`config.mk`:
```
export PLATFORM = ihp-sg13g2
export DESIGN_NAME = prbs7_gen
export DESIGN_NICKNAME = d
export VERILOG_FILES = /design/src/rtl/prbs_frame_checker_pkg.sv /design/src/rtl/prbs_frame_checker_prbs7_gen.sv
export SDC_FILE = /design/constraint.sdc
export NUM_CORES = 1
export LEC_CHECK = 0
export BUFFER_PORTS_ARGS = -buffer_cell sg13g2_buf_1
export CORE_AREA = 18 18 81 84
export DETAILED_ROUTE_END_ITERATION = 12
export DIE_AREA = 0 0 99 102
export HOLD_SLACK_MARGIN = 0.05
export SYNTH_ARGS = -nofsm -noshare
export SYNTH_HDL_FRONTEND = slang
export SYNTH_SLANG_ARGS = --single-unit
```
`constraint.sdc`:
```
create_clock -name clk -period 1.7 [get_ports clk]
set_clock_uncertainty 0.1 [all_clocks]
set_input_delay 0.255 -clock clk [delete_from_list [all_inputs] [get_ports clk]]
set_output_delay 0.255 -clock clk [all_outputs]
set_load 0.01 [all_outputs]
```
`src/rtl/prbs_frame_checker_pkg.sv`:
```
// Constants, state encoding and the PRBS-7 word-step function shared by the
// frame transmitter and the frame checker.
package prbs_frame_checker_pkg;

    localparam logic [31:0] SYNC_WORD_DEF = 32'hBC3C_5A5A;
    localparam logic [6:0]  PRBS_SEED     = 7'h7F;
    localparam int          PRBS_TAP_A    = 6;
    localparam int          PRBS_TAP_B    = 5;

    typedef enum logic [1:0] {
        ST_HUNT    = 2'd0,
        ST_PAYLOAD = 2'd1,
        ST_REPORT  = 2'd2
    } state_e;

    // Runs the x^7+x^6+1 generator 32 times; returns {next_state, word}.
    // The first generated bit lands in bit 31 (first on the line).
    function automatic logic [38:0] prbs7_step32(input logic [6:0] s);
        logic [6:0]  st;
        logic [31:0] w;
        logic        b;
        st = s;
        w  = 32'd0;
        for (int i = 31; i >= 0; i--) begin
            b    = st[PRBS_TAP_A] ^ st[PRBS_TAP_B];
            w[i] = b;
            st   = {st[5:0], b};
        end
        return {st, w};
    endfunction

endpackage

```
`src/rtl/prbs_frame_checker_prbs7_gen.sv`:
```
// Parallel PRBS-7 generator: o_word is the word expected for the current
// position; i_advance steps 32 bits, i_load restarts from the seed.
module prbs7_gen
    import prbs_frame_checker_pkg::*;
(
    input  logic        clk,
    input  logic        rst_n,
    input  logic        i_load,
    input  logic        i_advance,
    output logic [31:0] o_word
);

    logic [6:0]  r_state;
    logic [38:0] w_step;

    assign w_step = prbs7_step32(r_state);
    assign o_word = w_step[31:0];

    // Generator state: seed on load, 32-bit step on advance.
    always_ff @(posedge clk or negedge rst_n) begin
        if (!rst_n) begin
            r_state <= PRBS_SEED;
        end else if (i_load) begin
            r_state <= PRBS_SEED;
        end else if (i_advance) begin
            r_state <= w_step[38:32];
        end else begin
            r_state <= r_state;
        end
    end

endmodule

```
==> run summary, run 1 <==
Worst hold path depth = 2
DR WL Metal4 = 6 µm
R2R cell count = 4
Crit Path Max Fanout = 6
CTS resizes = 0
H-tree levels = 1
Final net count = 113
RR Endpoint = r_state[5]
Root Buffer = buf_2
Clock transition at path regs = 0.04 ns
Horiz. Die Dim = 99 µm
Max-cap viol count = 0
Starting Density = 29.6%
Die H = 102 µm
F_max = 0.683 GHz
Netlist cell types = 13
Ant. Diodes = 0
IO buf count = 35
Critical path arrival = 1.11 ns
Critical Path RT = 1.34 ns
Routability Congestion = 0.490
Core ar. = 4010 µm²
WL/cell = 23.9 µm
DP HPWL = 2190 µm
Critical path class = reg -> out
GRT overflow = 0
DRC errors left = 0
Seq/Total Area, Yosys = 28.9%
Hold Crit Start = i_load
DR WL Metal3 = 1030 µm
# setup viols final = 0
Largest net degree at the start of global routing = 9
I/O pins = 36
Post-Layout Inst Area = 1390 µm²
Status = finished clean
GR Util All Layers = 3.61%
Final WL = 2580 µm
Hold WS = 0.243 ns
Clock sink count = 7
Drt pass-1 iters = 2
Worst Tran Pin Value = 0.327 ns
Routed Antenna Nets = 0
Largest registers = r_state: 7 flops
Vias in the first global route = 526
Final Max Slew Viols = 0
Core Rows = 17
Ys Warns = 1
First-pass GRT wire length = 3950 µm
Share of cells above drive strength 1 = 2.78%
Post-CTS setup buffer count = 0
Syn avg cell area = 15.8 µm²
Tcrit/Tclk final = 86.2%
Die area = 10,100 µm²
Fill cell count = 282
Largest register FFs = 7
Hold buffer count at cts = 0
Reg2reg start = r_state[3]
R2r setup slk = 0.53 ns
CTS tree = built
Hold worst-path end = r_state[2]
HP Class = in -> reg
Synthesized area = 1190 µm²
Syn nets = 79
Total CTS buffers = 3
Synth-to-layout area growth = 17.4%
Final setup TNS = 0 ns
Largest register by flop count = r_state
Max-slew headroom = 87.0%
Routed vias = 503
Initial drt markers = 27
Initial antenna violation count = 0
Seq cells post-synth = 7
Tap cells = 0
Placed Area = 1360 µm²
Max-fanout violation count = 0
Synth Instances = 75
Setup crit start kind = flop
RSZ-0062 raised after global routing = no
Max clock buf depth = 2
Post-layout min period = 1.46 ns
DRT Metal2 WL = 1540 µm
Final hold vios = 0
Average vias per placed instance = 4.66
Worst-Skew Late Latency = 0.15 ns
Setup crit end kind = output port
-- area by class of cell --
| type | instances | area (µm²) | area share, % |
|---|---|---|---|
| clock buffer | 3 | 27.2 | 1.95 |
| clock inverter | 1 | 5.44 | 0.391 |
| inverter | 9 | 49.0 | 3.52 |
| multi-input combinational | 52 | 708 | 50.8 |
| sequential | 7 | 343 | 24.6 |
| timing repair buffer | 36 | 261 | 18.8 |
-- per-stage QoR --
| stage | util, % | std cells | worst slack (ns) |
|---|---|---|---|
| floorplan | - | 75 | 0.360 |
| global placement | 33.9 | 104 | 0.420 |
| detailed placement | 33.9 | 104 | 0.412 |
| CTS | 34.8 | 108 | 0.230 |
| global route | 34.8 | 108 | 0.128 |
| finish | 34.8 | 108 | 0.235 |
-- worst max-delay path: stages, from the launching register on --
cell,delay (ns)
dfrbpq_1,0.28
xor2_1,0.18
xnor2_1,0.23
xnor2_1,0.15
buf_1,0.12
-- layout by cell type, fill, tap and decap left out, drive strengths merged --
cell / count
mux2: 7
nand2b: 2
nor2: 6
buf: 39
xnor2: 20
dfrbpq: 7
nand2: 1
inv: 10
o21ai: 1
xor2: 14
nor2b: 1
-- Yosys cell counts --
cell      instances  area [µm²]
xnor2_1          20         290
xor2_1           14         203
inv_1             9        49.0
dfrbpq_1          7         343
mux2_1            7         127
nor2_1            6        43.5
buf_1             3        21.8
buf_2             2        18.1
buf_8             2        47.2
nand2b_1          2        18.1
nand2_1           1        7.26
nor2b_1           1        9.07
o21ai_1           1        9.07
-- layer usage --
layer   part of all wire, %  vias up  global-route usage [%]
Metal4                 0.23        0                       0
Metal2                   60      209                    9.92
Metal1                    -      292                       -
Metal5                    0        -                       0
Metal3                   40        2                    5.02
-- cell families (layout without fill, tap and decap cells) --
logic type / Yosys count / count (layout) / share of synthesized area [%]
compound gates: 1 / 1 / 0.765
buf+inv: 16 / 49 / 11.5
xor+xnor: 34 / 34 / 41.6
mux: 7 / 7 / 10.7
flops: 7 / 7 / 28.9
simple gates: 10 / 10 / 6.57
-- worst max path at each step --
stage               startpoint          to  slack (ns)  cells past startpoint
finish              r_state[6]   o_word[1]        0.24                      4
global route        r_state[5]   o_word[1]        0.13                      4
CTS                 r_state[5]   o_word[1]        0.23                      4
detailed placement  r_state[5]   o_word[1]        0.41                      4
global placement    r_state[3]   o_word[5]        0.42                      3
floorplan           r_state[6]  o_word[13]        0.36                      4
Power of run 1 is left out: the tool's default activity adds up to more than one toggle a clock period on the data nets, which glitch-free logic cannot reach.
==> run 2: changes to the inputs <==
Settings changed: CELL_PAD_IN_SITES_DETAIL_PLACEMENT from default to 1, CELL_PAD_IN_SITES_GLOBAL_PLACEMENT from default to 1, PLACE_DENSITY_LB_ADDON from default to 0.1.
==> run 2 against run 1 <==
  * Critical path type unchanged
  * Cell area up 0.52%
  * Global-route usage increased by 0.37 points
  * First-iteration DRC count is 56% lower
  * Critical endpoint unchanged
  * Sequential share of layout area is 0.13 points lower
==> run summary, run 2 (same netlist as run 1, synthesis figures left out) <==
Status = finished clean
Die area = 10,100 µm² (unchanged)
Max-fanout violation count = 0 (unchanged)
# setup viols final = 0 (unchanged)
Core ar. = 4010 µm² (unchanged)
F_max = 0.685 GHz (+0.36%)
Critical Path RT = 1.34 ns (about the same)
Starting Density = 29.6% (unchanged)
Top sig layer = Metal4
Routability Congestion = 0.522 (+6.5%)
Average vias per placed instance = 4.83 (+3.6%)
DRC errors left = 0 (unchanged)
Tcrit/Tclk final = 85.9% (-0.31 points)
Worst Tran Pin Value = 0.315 ns (-0.0123 ns)
DP HPWL = 2320 µm (+5.6%)
DRT Metal2 WL = 1490 µm (-3.3%)
Largest registers = r_state: 7 flops
Tap cells = 0 (unchanged)
Post-CTS setup buffer count = 0 (unchanged)
Horiz. Die Dim = 99 µm (unchanged)
Worst-Skew Late Latency = 0.15 ns (about the same)
IO buf count = 35 (unchanged)
Clock transition at path regs = 0.05 ns (about the same)
I/O pins = 36 (unchanged)
Routed vias = 526 (+4.6%)
Share of cells above drive strength 1 = 2.75% (-0.025 points)
Largest register by flop count = r_state
DR WL Metal4 = 28 µm (+370%)
First-pass GRT wire length = 4200 µm (+6.2%)
Die H = 102 µm (unchanged)
RSZ-0062 raised after global routing = no
Final net count = 114 (+0.88%)
Fill cell count = 314 (+11%)
Ant. Diodes = 0 (unchanged)
GRT overflow = 0 (unchanged)
DR WL Metal3 = 1180 µm (+14%)
GR Util All Layers = 3.97% (+0.37 points)
Final hold vios = 0 (unchanged)
Core Rows = 17 (unchanged)
CTS resizes = 0 (unchanged)
Root Buffer = buf_2
Area occupied by multi-input gates = 708 µm² (unchanged)
Sequential Area = 343 µm² (unchanged)
R2R cell count = 4 (unchanged)
Routed Antenna Nets = 0 (unchanged)
Max clock buf depth = 2 (unchanged)
Clock sink count = 7 (unchanged)
H-tree levels = 1 (unchanged)
Largest register FFs = 7 (unchanged)
Final setup TNS = 0 ns (unchanged)
Critical path class = reg -> out
WL/cell = 24.7 µm (+3.5%)
Critical path arrival = 1.10 ns (about the same)
Post-layout min period = 1.46 ns (-0.00527 ns)
Total CTS buffers = 3 (unchanged)
Final WL = 2700 µm (+4.5%)
Largest net degree at the start of global routing = 9 (unchanged)
Max-cap viol count = 0 (unchanged)
Initial antenna violation count = 0 (unchanged)
Vias in the first global route = 593 (+13%)
HP Class = in -> reg
Commonest non-fill, non-tap cell in the layout = buf_1
Final Max Slew Viols = 0 (unchanged)
Post-layout util = 34.9% (+0.18 points)
Hold buffer count at cts = 0 (unchanged)
Synth-to-layout area growth = 18.0%
Drt pass-1 iters = 2 (unchanged)
Crit Path Max Fanout = 6 (unchanged)
Initial drt markers = 12 (-56%)
Setup crit end kind = output port
Most frequent cells in the layout = buf_1 (37), xnor2_1 (20), xor2_1 (14)
Setup crit start kind = flop
CTS tree = built
Worst hold path depth = 2 (unchanged)
Max-slew headroom = 87.5% (+0.49 points)
==> run 2: cell count changes in the layout (fill, tap and decap cells not counted) <==
cell   previous run  this run
buf_1            36        37
==> run 2: worst paths after layout <==
check / end / slack, ns / start
max: o_word[1] / 0.24 / r_state[6]
min: r_state[5] / 0.24 / i_load
max reg2reg: r_state[5] / 0.52 / r_state[3]
min reg2reg: r_state[1] / 0.32 / r_state[1]
max in group asynchronous: r_state[1] / 1.15 / rst_n
min in group asynchronous: r_state[5] / 0.33 / rst_n
==> run 2: layer usage <==
layer	GRT usage, %	vias to the layer above
Metal5	0	-
Metal2	9.92	231
Metal4	0	0
Metal1	-	293
Metal3	6.32	2
==> run 2: metrics by stage <==
step                instances  worst slack, ns  hold slack (ns)  instance area (µm²)
global placement          105            0.385            0.315                 1370
global route              109           0.0979            0.241                 1400
floorplan                  75            0.360            0.211                 1190
CTS                       109            0.207            0.239                 1400
finish                    109            0.240            0.243                 1400
detailed placement        105            0.389            0.323                 1370
==> run 2: worst max-delay path: stages (launching register included) <==
cell,delay [ns]
dfrbpq_1,0.27
xor2_1,0.18
xnor2_1,0.23
xnor2_1,0.14
buf_1,0.13
==> run 2: layout make-up <==
type	instances	area share [%]
multi-input combinational	52	50.5
sequential	7	24.5
timing repair buffer	37	19.2
inverter	9	3.50
clock buffer	3	1.94
clock inverter	1	0.389
Power of run 2 is left out for the same reason.
